==> config.mk <==
export PLATFORM = asap7
export DESIGN_NAME = iter_addsub_feeder
export DESIGN_NICKNAME = d
export VERILOG_FILES = /design/src/rtl/iter_addsub_feeder.sv
export SDC_FILE = /design/constraint.sdc
export NUM_CORES = 1
export LEC_CHECK = 0
export BUFFER_PORTS_ARGS = -buffer_cell BUFx4_ASAP7_75t_R
export CORE_UTILIZATION = 40
export CORNER = TC
export DETAILED_ROUTE_END_ITERATION = 12
export SYNTH_ARGS = -nofsm -noshare
export SYNTH_HDL_FRONTEND = slang
export SYNTH_SLANG_ARGS = --single-unit
==> constraint.sdc <==
# times in ps, capacitances in fF
create_clock -name clk -period 465 [get_ports clk]
set_input_delay 46.5 -clock clk [delete_from_list [all_inputs] [get_ports clk]]
set_output_delay 46.5 -clock clk [all_outputs]
set_load 3 [all_outputs]
==> src/rtl/iter_addsub_feeder.sv <==
// ============================================================================
//  Module      : iter_addsub_feeder
//  Description : Parallel-to-serial operand feeder for a bit-serial add/sub
//                stage. Streams A, B and the op select LSB-first, one bit per
//                clock, with first/last framing and back-to-back operation.
//                Optional macro SERIAL_GUARD_BIT_EN appends one sign-extension
//                bit per operation (WIDTH+1 serial bits).
//  Revision    : 1.0 - initial release
// ============================================================================
`default_nettype none

module iter_addsub_feeder #(
    parameter  int WIDTH = 16,
    localparam int IDX_W = $clog2(WIDTH + 1)
) (
    input  logic             clk,
    input  logic             aclr_n,
    input  logic             in_valid,
    output logic             in_ready,
    input  logic [WIDTH-1:0] in_a,
    input  logic [WIDTH-1:0] in_b,
    input  logic             in_sub,
    input  logic             abort,
    output logic             ser_a,
    output logic             ser_b,
    output logic             ser_sub,
    output logic             ser_first,
    output logic             ser_last,
    output logic             ser_valid,
    output logic [IDX_W-1:0] ser_idx
);

`ifdef SERIAL_GUARD_BIT_EN
    localparam int NBITS = WIDTH + 1;
`else
    localparam int NBITS = WIDTH;
`endif
    localparam logic [IDX_W-1:0] LAST_IDX = IDX_W'(NBITS - 1);

    typedef enum logic [0:0] {
        S_IDLE  = 1'b0,
        S_SHIFT = 1'b1
    } state_t;

    state_t             state_q;
    logic [WIDTH-1:0]   sh_a_q;
    logic [WIDTH-1:0]   sh_b_q;
    logic [IDX_W-1:0]   idx_q;
    logic [IDX_W-1:0]   idx_d;
    logic               ser_a_q;
    logic               ser_b_q;
    logic               ser_sub_q;
    logic               ser_first_q;
    logic               ser_last_q;
    logic               ser_valid_q;
    logic               w_accept;

    // Ready only while idle or on the final bit, never under abort or reset.
    assign in_ready = aclr_n & ~abort & ((state_q == S_IDLE) | ser_last_q);
    assign w_accept = in_valid & in_ready;
    assign idx_d    = idx_q + IDX_W'(1);

    // The shift registers hold the bits still to be presented; shifting is
    // arithmetic so the guard bit (if enabled) replicates the operand MSB.
    always_ff @(posedge clk or negedge aclr_n) begin
        if (!aclr_n) begin
            state_q     <= S_IDLE;
            sh_a_q      <= '0;
            sh_b_q      <= '0;
            idx_q       <= '0;
            ser_a_q     <= 1'b0;
            ser_b_q     <= 1'b0;
            ser_sub_q   <= 1'b0;
            ser_first_q <= 1'b0;
            ser_last_q  <= 1'b0;
            ser_valid_q <= 1'b0;
        end else if (!abort && w_accept) begin
            state_q     <= S_SHIFT;
            sh_a_q      <= {in_a[WIDTH-1], in_a[WIDTH-1:1]};
            sh_b_q      <= {in_b[WIDTH-1], in_b[WIDTH-1:1]};
            idx_q       <= '0;
            ser_a_q     <= in_a[0];
            ser_b_q     <= in_b[0];
            ser_sub_q   <= in_sub;
            ser_first_q <= 1'b1;
            ser_last_q  <= 1'b0;
            ser_valid_q <= 1'b1;
        end else if (!abort && state_q == S_SHIFT && !ser_last_q) begin
            sh_a_q      <= {sh_a_q[WIDTH-1], sh_a_q[WIDTH-1:1]};
            sh_b_q      <= {sh_b_q[WIDTH-1], sh_b_q[WIDTH-1:1]};
            idx_q       <= idx_d;
            ser_a_q     <= sh_a_q[0];
            ser_b_q     <= sh_b_q[0];
            ser_first_q <= 1'b0;
            ser_last_q  <= (idx_d == LAST_IDX);
        end else begin
            state_q     <= S_IDLE;
            sh_a_q      <= '0;
            sh_b_q      <= '0;
            idx_q       <= '0;
            ser_a_q     <= 1'b0;
            ser_b_q     <= 1'b0;
            ser_sub_q   <= 1'b0;
            ser_first_q <= 1'b0;
            ser_last_q  <= 1'b0;
            ser_valid_q <= 1'b0;
        end
    end

    assign ser_a     = ser_a_q;
    assign ser_b     = ser_b_q;
    assign ser_sub   = ser_sub_q;
    assign ser_first = ser_first_q;
    assign ser_last  = ser_last_q;
    assign ser_valid = ser_valid_q;
    assign ser_idx   = idx_q;

endmodule

`default_nettype wire

==> results of run 1 <==
==> worst max path at each step <==
stage / cells past startpoint / start / to
after global placement: 3 / aclr_n / in_ready
after global routing: 3 / ser_last / in_ready
after floorplan: 4 / ser_last / in_ready
after CTS: 3 / ser_last / in_ready
final: 3 / aclr_n / in_ready
after detailed placement: 3 / aclr_n / in_ready
==> synthesized netlist by cell type (2+ instances only) <==
library cell and n:
AND2x2 4, AND3x1 3, AO21x1 2, AO32x1 35, BUFx2 9, BUFx6f 2
DFFASRHQNx1 43, INVx1 42
==> per-layer routing <==
metal	vias up	routed length (microns)
M1	645	-
M2	962	172
M3	108	205
M4	29	40
M5	0	23
M6	0	0
M7	-	0
==> cell families after synthesis <==
kind of cell | synth area share (%)
flops | 64.4
buf+inv | 12.6
simple gates | 4.32
other cells | 0.173
compound gates | 17.3
xor+xnor | 1.27
==> worst max-delay path, cell delays in order <==
cell and delay (ps):
BUFx4 49, OA211x2 104, BUFx4 54
==> area by class of cell <==
cell class / count / area share (%)
multi-input cells: 52 / 17.4
clock buffers: 7 / 1.92
flip-flops and latches: 43 / 48.9
well taps: 58 / 5.07
clock inverters: 1 / 0.262
tie cells: 43 / 5.64
inverters: 44 / 5.90
repair buffers: 49 / 15.0
==> power breakdown <==
part | total [uW] | switching, uW | leakage (uW) | internal (uW)
Clock | 58.1 | 35.0 | 0.000819 | 23.1
Sequential | 68.4 | 1.27 | 0.00623 | 67.2
Combinational | 24.4 | 12.8 | 0.0141 | 11.6
==> registers in the layout, indices dropped and copies added, names as in the netlist <==
name / cells
ser_a: 1
ser_b: 1
ser_first: 1
ser_idx: 5
ser_last: 1
ser_sub: 1
ser_valid: 1
sh_a_q: 16
sh_b_q: 16
==> through the flow <==
step | instances | instance area, sq um | power, uW | hold slack (ps)
after floorplan | 194 | 27.1 | 84.7 | 25.3
after global placement | 289 | 32.6 | 95.4 | 64.3
after detailed placement | 289 | 32.6 | 95.4 | 65.0
after CTS | 297 | 33.3 | 153 | 3.98
after global routing | 297 | 33.3 | 157 | 0.635
final | 297 | 33.3 | 151 | 0.548
==> metrics, run 1 <==
die width 9.95 microns; classification of the worst-slack hold path primary input to asynchronous set/reset pin; total number of yosys warnings 1; count of buffers from port buffering 48; post-CTS resize count 0; M4 routing resource usage after global routing 2.65%; wire length of the first global-routing pass 731 microns; buffers inserted during post-CTS setup optimization 0; critical path class primary input to output pin; clock latency reported for the late side of the worst-skew pair 55 ps; power density of the placed cells 4520 nW/um^2; Post-Syn Area per Cell about 0.17 sq um; flip-flop and latch count after synthesis 43; Max-Slew Margin vs Limit 63.6%; fraction of the cycle the final worst path needs 69.0%; vias post-DR 1744; area of all sequential standard cells 16.3 sq um; number of cell rows 29; area delta synth->final 31.7%; setup TNS 0 ps; proportion of layout cells with a drive suffix above 1 approximately 28%; clock tree from TritonCTS done; half-perimeter wire length after placement 287 microns; Routed Antenna Nets 0; final hold violation count 0; register area share after synthesis roughly 64%; Slew @ Worst Pin 116 ps; data required time at the worst endpoint between 400 and 500 ps; run status finished clean; library cell occupying the most area in the post-synthesis netlist DFFASRHQNx1; routed len/inst between 1 and 1.5 microns; post-synthesis cell type count 20; Static Leak 0.0212 uW; clock slew at the register clock pins of the worst setup and hold paths around 38 ps; max frequency 3120 MHz; Max Transition Viols Final 0; maximum resistive drop on vdd 0.00114 V; clock tree skew after final layout between 5 and 6 ps; asr flop ratio synth between 90% and 100%; Mapped Cells 152; startpoint of the most critical register-to-register path ser_valid; setup slack of the worst register-to-register path 231 ps; maximum number of buffers from clock root to sink 2; number of top-level design ports 49; min Tclk post-route 321 ps; number of CTS-inserted buffers 5; final core utilization between 50% and 60%; number of clock sinks 43; smallest setup slack after layout 144 ps; count of max-cap constraint violations 0; leading cell types in the layout, fill and taps excluded BUFx4, DFFASRHQNx1, TIEHIx1; number of global-route vias before repair 1647; final weighted congestion of routability-driven global placement ~0.52; fin nets between 200 and 300; area taken by multi-input logic gates 5.79 sq um; RSZ-0062 raised after global routing false; dominant cells by area after synthesis DFFASRHQNx1, AO32x1, INVx1, BUFx2, AND2x2; # fillers between 300 and 400; cell area after synthesis 25.3 sq um; Global Route M2 Usage 12.4%; die area between 90 and 100 sq um; initial core utilization about 40%; number of detailed-route iterations in the first pass 2; CP arrival 274 ps; total grt overflow 0; average vias per placed instance 5.87; Setup WS pre-CTS about 150 ps; pin count of the biggest net entering global routing 45; Most Used Layer, Global Route M2; Yosys top cell area share 64.4%; floorplan die height 9.95 microns; setup-violating endpoint count in the final report 0; depth of the worst register-to-register path 4; Worst Path Max Fanout 44; cell at the root of the clock tree BUFx2; commonest non-fill, non-tap cell in the layout BUFx4; cts-stage hold buffer count 0; H-tree depth reported by CTS 2; DR DRC count 0; diodes inserted 0; Iteration-0 DRC Markers 77; aggregate routed wire length roughly 440 microns; gr usage total 5.82%; dominant register cell in the synthesized netlist DFFASRHQNx1; Startpoint Class primary input; placeable core area 61.7 sq um; endpoint of the lowest-slack register-to-register path ser_last; Worst Setup End Kind output pin; M3 Resource Use GR around 11%
Note: power is estimated with default switching activity, not from simulation.
==> run 2: changes to the inputs <==
==> constraint.sdc (replaced) <==
# times in ps, capacitances in fF
create_clock -name clk -period 320 [get_ports clk]
set_input_delay 32 -clock clk [delete_from_list [all_inputs] [get_ports clk]]
set_output_delay 32 -clock clk [all_outputs]
set_load 3 [all_outputs]
==> metrics, run 2 (synthesis results as in run 1) <==
data required time at the worst endpoint 288 ps (-131 ps); leading cell types in the layout, fill and taps excluded BUFx4, DFFASRHQNx1, TIEHIx1; count of max-cap constraint violations 0 (unchanged); clock slew at the register clock pins of the worst setup and hold paths 35 ps (-2 ps); classification of the worst-slack hold path primary input to flop; fraction of the cycle the final worst path needs between 90% and 100%; number of top-level design ports 49 (unchanged); min Tclk post-route 305 ps; Worst Hold Launch in_b[7]; die width 9.95 microns (unchanged); average vias per placed instance 5.62 (-4.3%); gr usage total 5.54% (-0.28 points); M3 wire length 204 microns (-0.49%); half-perimeter wire length after placement 296 microns (+3.1%); clock tree skew after final layout 5.77 ps (-0.0849 ps); number of global-route vias before repair 1588 (-3.6%); depth of the worst register-to-register path 3 (-1); wire length of the first global-routing pass 701 microns (-4.1%); count of buffers from port buffering 48 (unchanged); aggregate routed wire length 445 microns (+0.91%); run status finished clean; setup slack of the worst register-to-register path 99 ps (-132 ps); post-CTS resize count 0 (unchanged); routed len/inst 1.40 microns (-5.8%); post-layout total power 225 uW (+49%); number of CTS-inserted buffers 5 (unchanged); power density of the placed cells 6440 nW/um^2 (+42%); DR DRC count 0 (unchanged); number of detailed-route iterations in the first pass 3 (+1); cell at the root of the clock tree BUFx2; vias post-DR 1787 (+2.5%); # fillers 346 (-5.2%); Slew @ Worst Pin 133 ps (+16.7 ps); wire length on M2 166 microns (-3.5%); startpoint of the most critical register-to-register path ser_last; Max-Slew Margin vs Limit 58.4% (-5.2 points); total grt overflow 0 (unchanged); Static Leak 0.0229 uW (+8.0%); floorplan die height 9.95 microns (unchanged); highest-delay cell along the critical path DFFASRHQNx1; CP arrival 273 ps (about the same); final weighted congestion of routability-driven global placement 0.490 (-5.3%); die area 99.1 sq um (unchanged); max frequency 3270 MHz; Worst path depth 3 (unchanged); diodes inserted 0 (unchanged); RSZ-0062 raised after global routing false; Iteration-0 DRC Markers 34 (-56%); setup TNS 0 ps (unchanged); Startpoint Class flop; gate family responsible for the most delay along the worst path flip-flops; cts-stage hold buffer count 0 (unchanged); clock tree from TritonCTS done; number of cell rows 29 (unchanged); clock latency reported for the late side of the worst-skew pair 53 ps (-2 ps); maximum number of buffers from clock root to sink 2 (unchanged); fin nets 297 (+8.0%); Worst Path Max Fanout 38 (-14%); count of buffer and inverter cells on the critical path 2 (unchanged); pin count of the biggest net entering global routing 44 (-2.2%); area delta synth->final 38.2%; Routed Antenna Nets 0 (unchanged); buffers inserted during post-CTS setup optimization 0 (unchanged); final hold violation count 0 (unchanged); Worst Hold End sh_b_q[6]; critical path class flop to output pin; H-tree depth reported by CTS 2 (unchanged); endpoint of the lowest-slack register-to-register path ser_first; number of clock sinks 43 (unchanged); proportion of layout cells with a drive suffix above 1 33.5% (+5.8 points); cells traversed along the worst timing path INVx3, OA211x2, BUFx4; maximum resistive drop on vdd 0.00188 V (+65%); M4 wire length 49 microns (+23%); Worst Setup End Kind output pin; initial core utilization 41.0% (unchanged); Hold Path Stages 2; placeable core area 61.7 sq um (unchanged); commonest non-fill, non-tap cell in the layout BUFx4; Max Transition Viols Final 0 (unchanged); setup-violating endpoint count in the final report 0 (unchanged); Crit path largest cell delay 74 ps (-31 ps)
[run 2: layout make-up]
| type | count | area (sq um) | share of cell area [%] |
|---|---|---|---|
| flip-flops and latches | 43 | 16.3 | 46.6 |
| well taps | 58 | 1.69 | 4.83 |
| repair buffers | 71 | 6.62 | 18.9 |
| inverters | 44 | 1.97 | 5.63 |
| clock buffers | 7 | 0.744 | 2.13 |
| multi-input cells | 52 | 5.79 | 16.5 |
| tie cells | 43 | 1.88 | 5.38 |
[run 2: layer usage]
metal | track usage [%] | share of wire (%) | vias up
M7 | 0 | 0 | -
M6 | 0 | 0 | 0
M5 | 2.42 | 5.4 | 0
M4 | 2.89 | 11 | 28
M3 | 10.0 | 46 | 118
M2 | 12.1 | 37 | 953
M1 | - | - | 688
[run 2: how the worst max path moves through the flow]
stage	to	start	slack, ps
4_1_cts	in_ready	ser_last	18
2_1_floorplan	sh_b_q[11]	ser_valid	122
5_1_grt	in_ready	ser_last	6
6_report	in_ready	ser_last	15
3_5_place_dp	in_ready	ser_last	84
3_3_place_gp	in_ready	ser_last	84
[run 2: report_power, final]
group | switching [uW] | leakage [uW] | internal (uW) | total [uW]
clock | 46.5 | 0.000887 | 39.5 | 85.9
sequential | 1.77 | 0.00623 | 97.7 | 99.5
combinational | 19.6 | 0.0157 | 20.3 | 40.0
total | 67.9 | 0.0229 | 158 | 225
[run 2: stage by stage]
step	hold WS, ps	instances	utilization [%]	area (sq um)	worst slack (ps)
4_1_cts	0.741	298	54.3	33.5	17.9
3_3_place_gp	64.6	291	53.1	32.8	84.3
6_report	4.16	318	56.7	35.0	14.6
5_1_grt	0.0178	318	56.7	35.0	6.32
3_5_place_dp	64.8	291	53.1	32.8	84.1
2_1_floorplan	10.8	194	-	27.1	122
[run 2: worst reg2reg max path, stage by stage (launching register included)]
cell and delay (ps):
DFFASRHQNx1 74, INVx3 12, OA211x2 69, AND2x2 52
==> run 3: changes to the inputs <==
--- a/config.mk
+++ b/config.mk
@@ -8,7 +8,10 @@
 export BUFFER_PORTS_ARGS = -buffer_cell BUFx4_ASAP7_75t_R
 export CORE_UTILIZATION = 40
 export CORNER = TC
+export CTS_BUF_LIST = BUFx8_ASAP7_75t_R
 export DETAILED_ROUTE_END_ITERATION = 12
+export PLACE_DENSITY = 0.69
+export SLEW_MARGIN = 20
 export SYNTH_ARGS = -nofsm -noshare
 export SYNTH_HDL_FRONTEND = slang
 export SYNTH_SLANG_ARGS = --single-unit
==> metrics, run 3 (synthesis results as in run 1) <==
count of buffers from port buffering 48 (unchanged); initial core utilization 41.0% (unchanged); cts-stage hold buffer count 0 (unchanged); RSZ-0062 raised after global routing false; clock tree from TritonCTS done; floorplan die height 9.95 microns (unchanged); final weighted congestion of routability-driven global placement 0.531 (+8.4%); Max-Slew Margin vs Limit 55.9% (-2.5 points); DR DRC count 0 (unchanged); number of CTS-inserted buffers 5 (unchanged); placeable core area 61.7 sq um (unchanged); wire length on M2 167 microns (+0.60%); die width 9.95 microns (unchanged); number of cell rows 29 (unchanged); min Tclk post-route 293 ps (-12.8 ps); aggregate routed wire length 447 microns (+0.45%); commonest non-fill, non-tap cell in the layout BUFx4; number of global-route vias before repair 1666 (+4.9%); power density of the placed cells 7450 nW/um^2 (+16%); H-tree depth reported by CTS 2 (unchanged); total grt overflow 0 (unchanged); M4 wire length 39 microns (-20%); post-CTS resize count 0 (unchanged); wire length of the first global-routing pass 742 microns (+5.8%); diodes inserted 0 (unchanged); Slew @ Worst Pin 141 ps (+8.00 ps); top layer reached by signal wires M5; area delta synth->final 34.4%; number of clock sinks 43 (unchanged); fraction of the cycle the final worst path needs 91.4% (-4.0 points); vias post-DR 1719 (-3.8%); routed len/inst 1.49 microns (+6.8%); setup-violating endpoint count in the final report 0 (unchanged); number of detailed-route iterations in the first pass 2 (-1); setup TNS 0 ps (unchanged); Worst Setup End Kind output pin; Static Leak 0.0223 uW (-2.3%); maximum resistive drop on vdd 0.00267 V (+42%); final hold violation count 0 (unchanged); Worst Path Max Fanout 38 (unchanged); data required time at the worst endpoint 288 ps (about the same); M3 wire length 214 microns (+4.9%); number of top-level design ports 49 (unchanged); area of all sequential standard cells 16.3 sq um (unchanged); critical path class flop to output pin; count of max-cap constraint violations 0 (unchanged); run status finished clean; # fillers 344 (-0.58%); Iteration-0 DRC Markers 14 (-59%); Setup WS pre-CTS 85.9 ps (+1.81 ps); proportion of layout cells with a drive suffix above 1 28.2% (-5.2 points); gr usage total 5.86% (+0.32 points); die area 99.1 sq um (unchanged); clock slew at the register clock pins of the worst setup and hold paths 16 ps (-19 ps); smallest setup slack after layout 27.5 ps (+12.8 ps); fin nets 277 (-6.7%); clock tree skew after final layout 2.03 ps (-3.73 ps); CP arrival 261 ps (-13 ps); Max Transition Viols Final 0 (unchanged); max frequency 3420 MHz (+4.4%); average vias per placed instance 5.75 (+2.3%); clock latency reported for the late side of the worst-skew pair 47 ps (-6 ps); Startpoint Class flop; half-perimeter wire length after placement 318 microns (+7.3%); cell at the root of the clock tree BUFx8; area taken by multi-input logic gates 5.79 sq um (unchanged); classification of the worst-slack hold path primary input to flop; buffers inserted during post-CTS setup optimization 0 (unchanged); maximum number of buffers from clock root to sink 2 (unchanged); Routed Antenna Nets 0 (unchanged); pin count of the biggest net entering global routing 44 (unchanged); leading cell types in the layout, fill and taps excluded BUFx4, DFFASRHQNx1, TIEHIx1; setup slack of the worst register-to-register path 94 ps (-4 ps)
==> run 3: cell types whose count changed in the layout (fill, tap and decap cells not counted) <==
| cell | change |
|---|---|
| BUFx2 | -25 |
| BUFx3 | -1 |
| BUFx8 | +5 |
| INVx3 | +1 |
| BUFx6f | +1 |
| BUFx10 | -1 |
| INVx2 | +1 |
==> run 3: power by group <==
group	internal (uW)	total [uW]	switching, uW
logic	17.4	36.2	18.7
clock network	65.7	117	51.0
registers	98.8	101	1.82
==> run 3: path summary, 6_finish.rpt <==
check | start | cells past startpoint | to
min reg2reg | sh_a_q[14] | 2 | sh_a_q[13]
min in group asynchronous | aclr_n | 2 | ser_valid
max in group asynchronous | aclr_n | 2 | sh_b_q[13]
max reg2reg | ser_valid | 4 | sh_a_q[3]
min | in_a[10] | 2 | sh_a_q[9]
max | ser_last | 3 | in_ready
==> run 3: per-layer routing <==
layer / up-vias / track usage (%)
M7: - / 0
M6: 0 / 0
M5: 0 / 2.59
M4: 28 / 2.19
M3: 109 / 11.2
M2: 933 / 12.8
M1: 649 / -
==> run 3: critical path, stage by stage (launching register included) <==
cell and delay, ps:
DFFASRHQNx1 68, INVx3 12, OA211x2 70, BUFx4 53
==> run 3: layout make-up <==
class | count | share of cell area, %
clock buffer | 6 | 3.08
clock inverter | 2 | 0.386
inverter | 44 | 5.78
multi-input combinational | 52 | 17.0
sequential | 43 | 47.9
tap | 58 | 4.97
tie | 43 | 5.53
timing repair buffer | 51 | 15.3
==> run 3: metrics by stage <==
stage               util, %  std cells  hold WS (ps)  total power (uW)  cell area, sq um
global placement       53.2        291          64.1               139              32.8
finish                 55.1        299          14.6               254              34.0
floorplan                 -        194          10.8               123              27.1
CTS                    55.1        299          14.2               256              34.0
detailed placement     53.2        291          65.0               139              32.8
global route           55.1        299          13.1               263              34.0
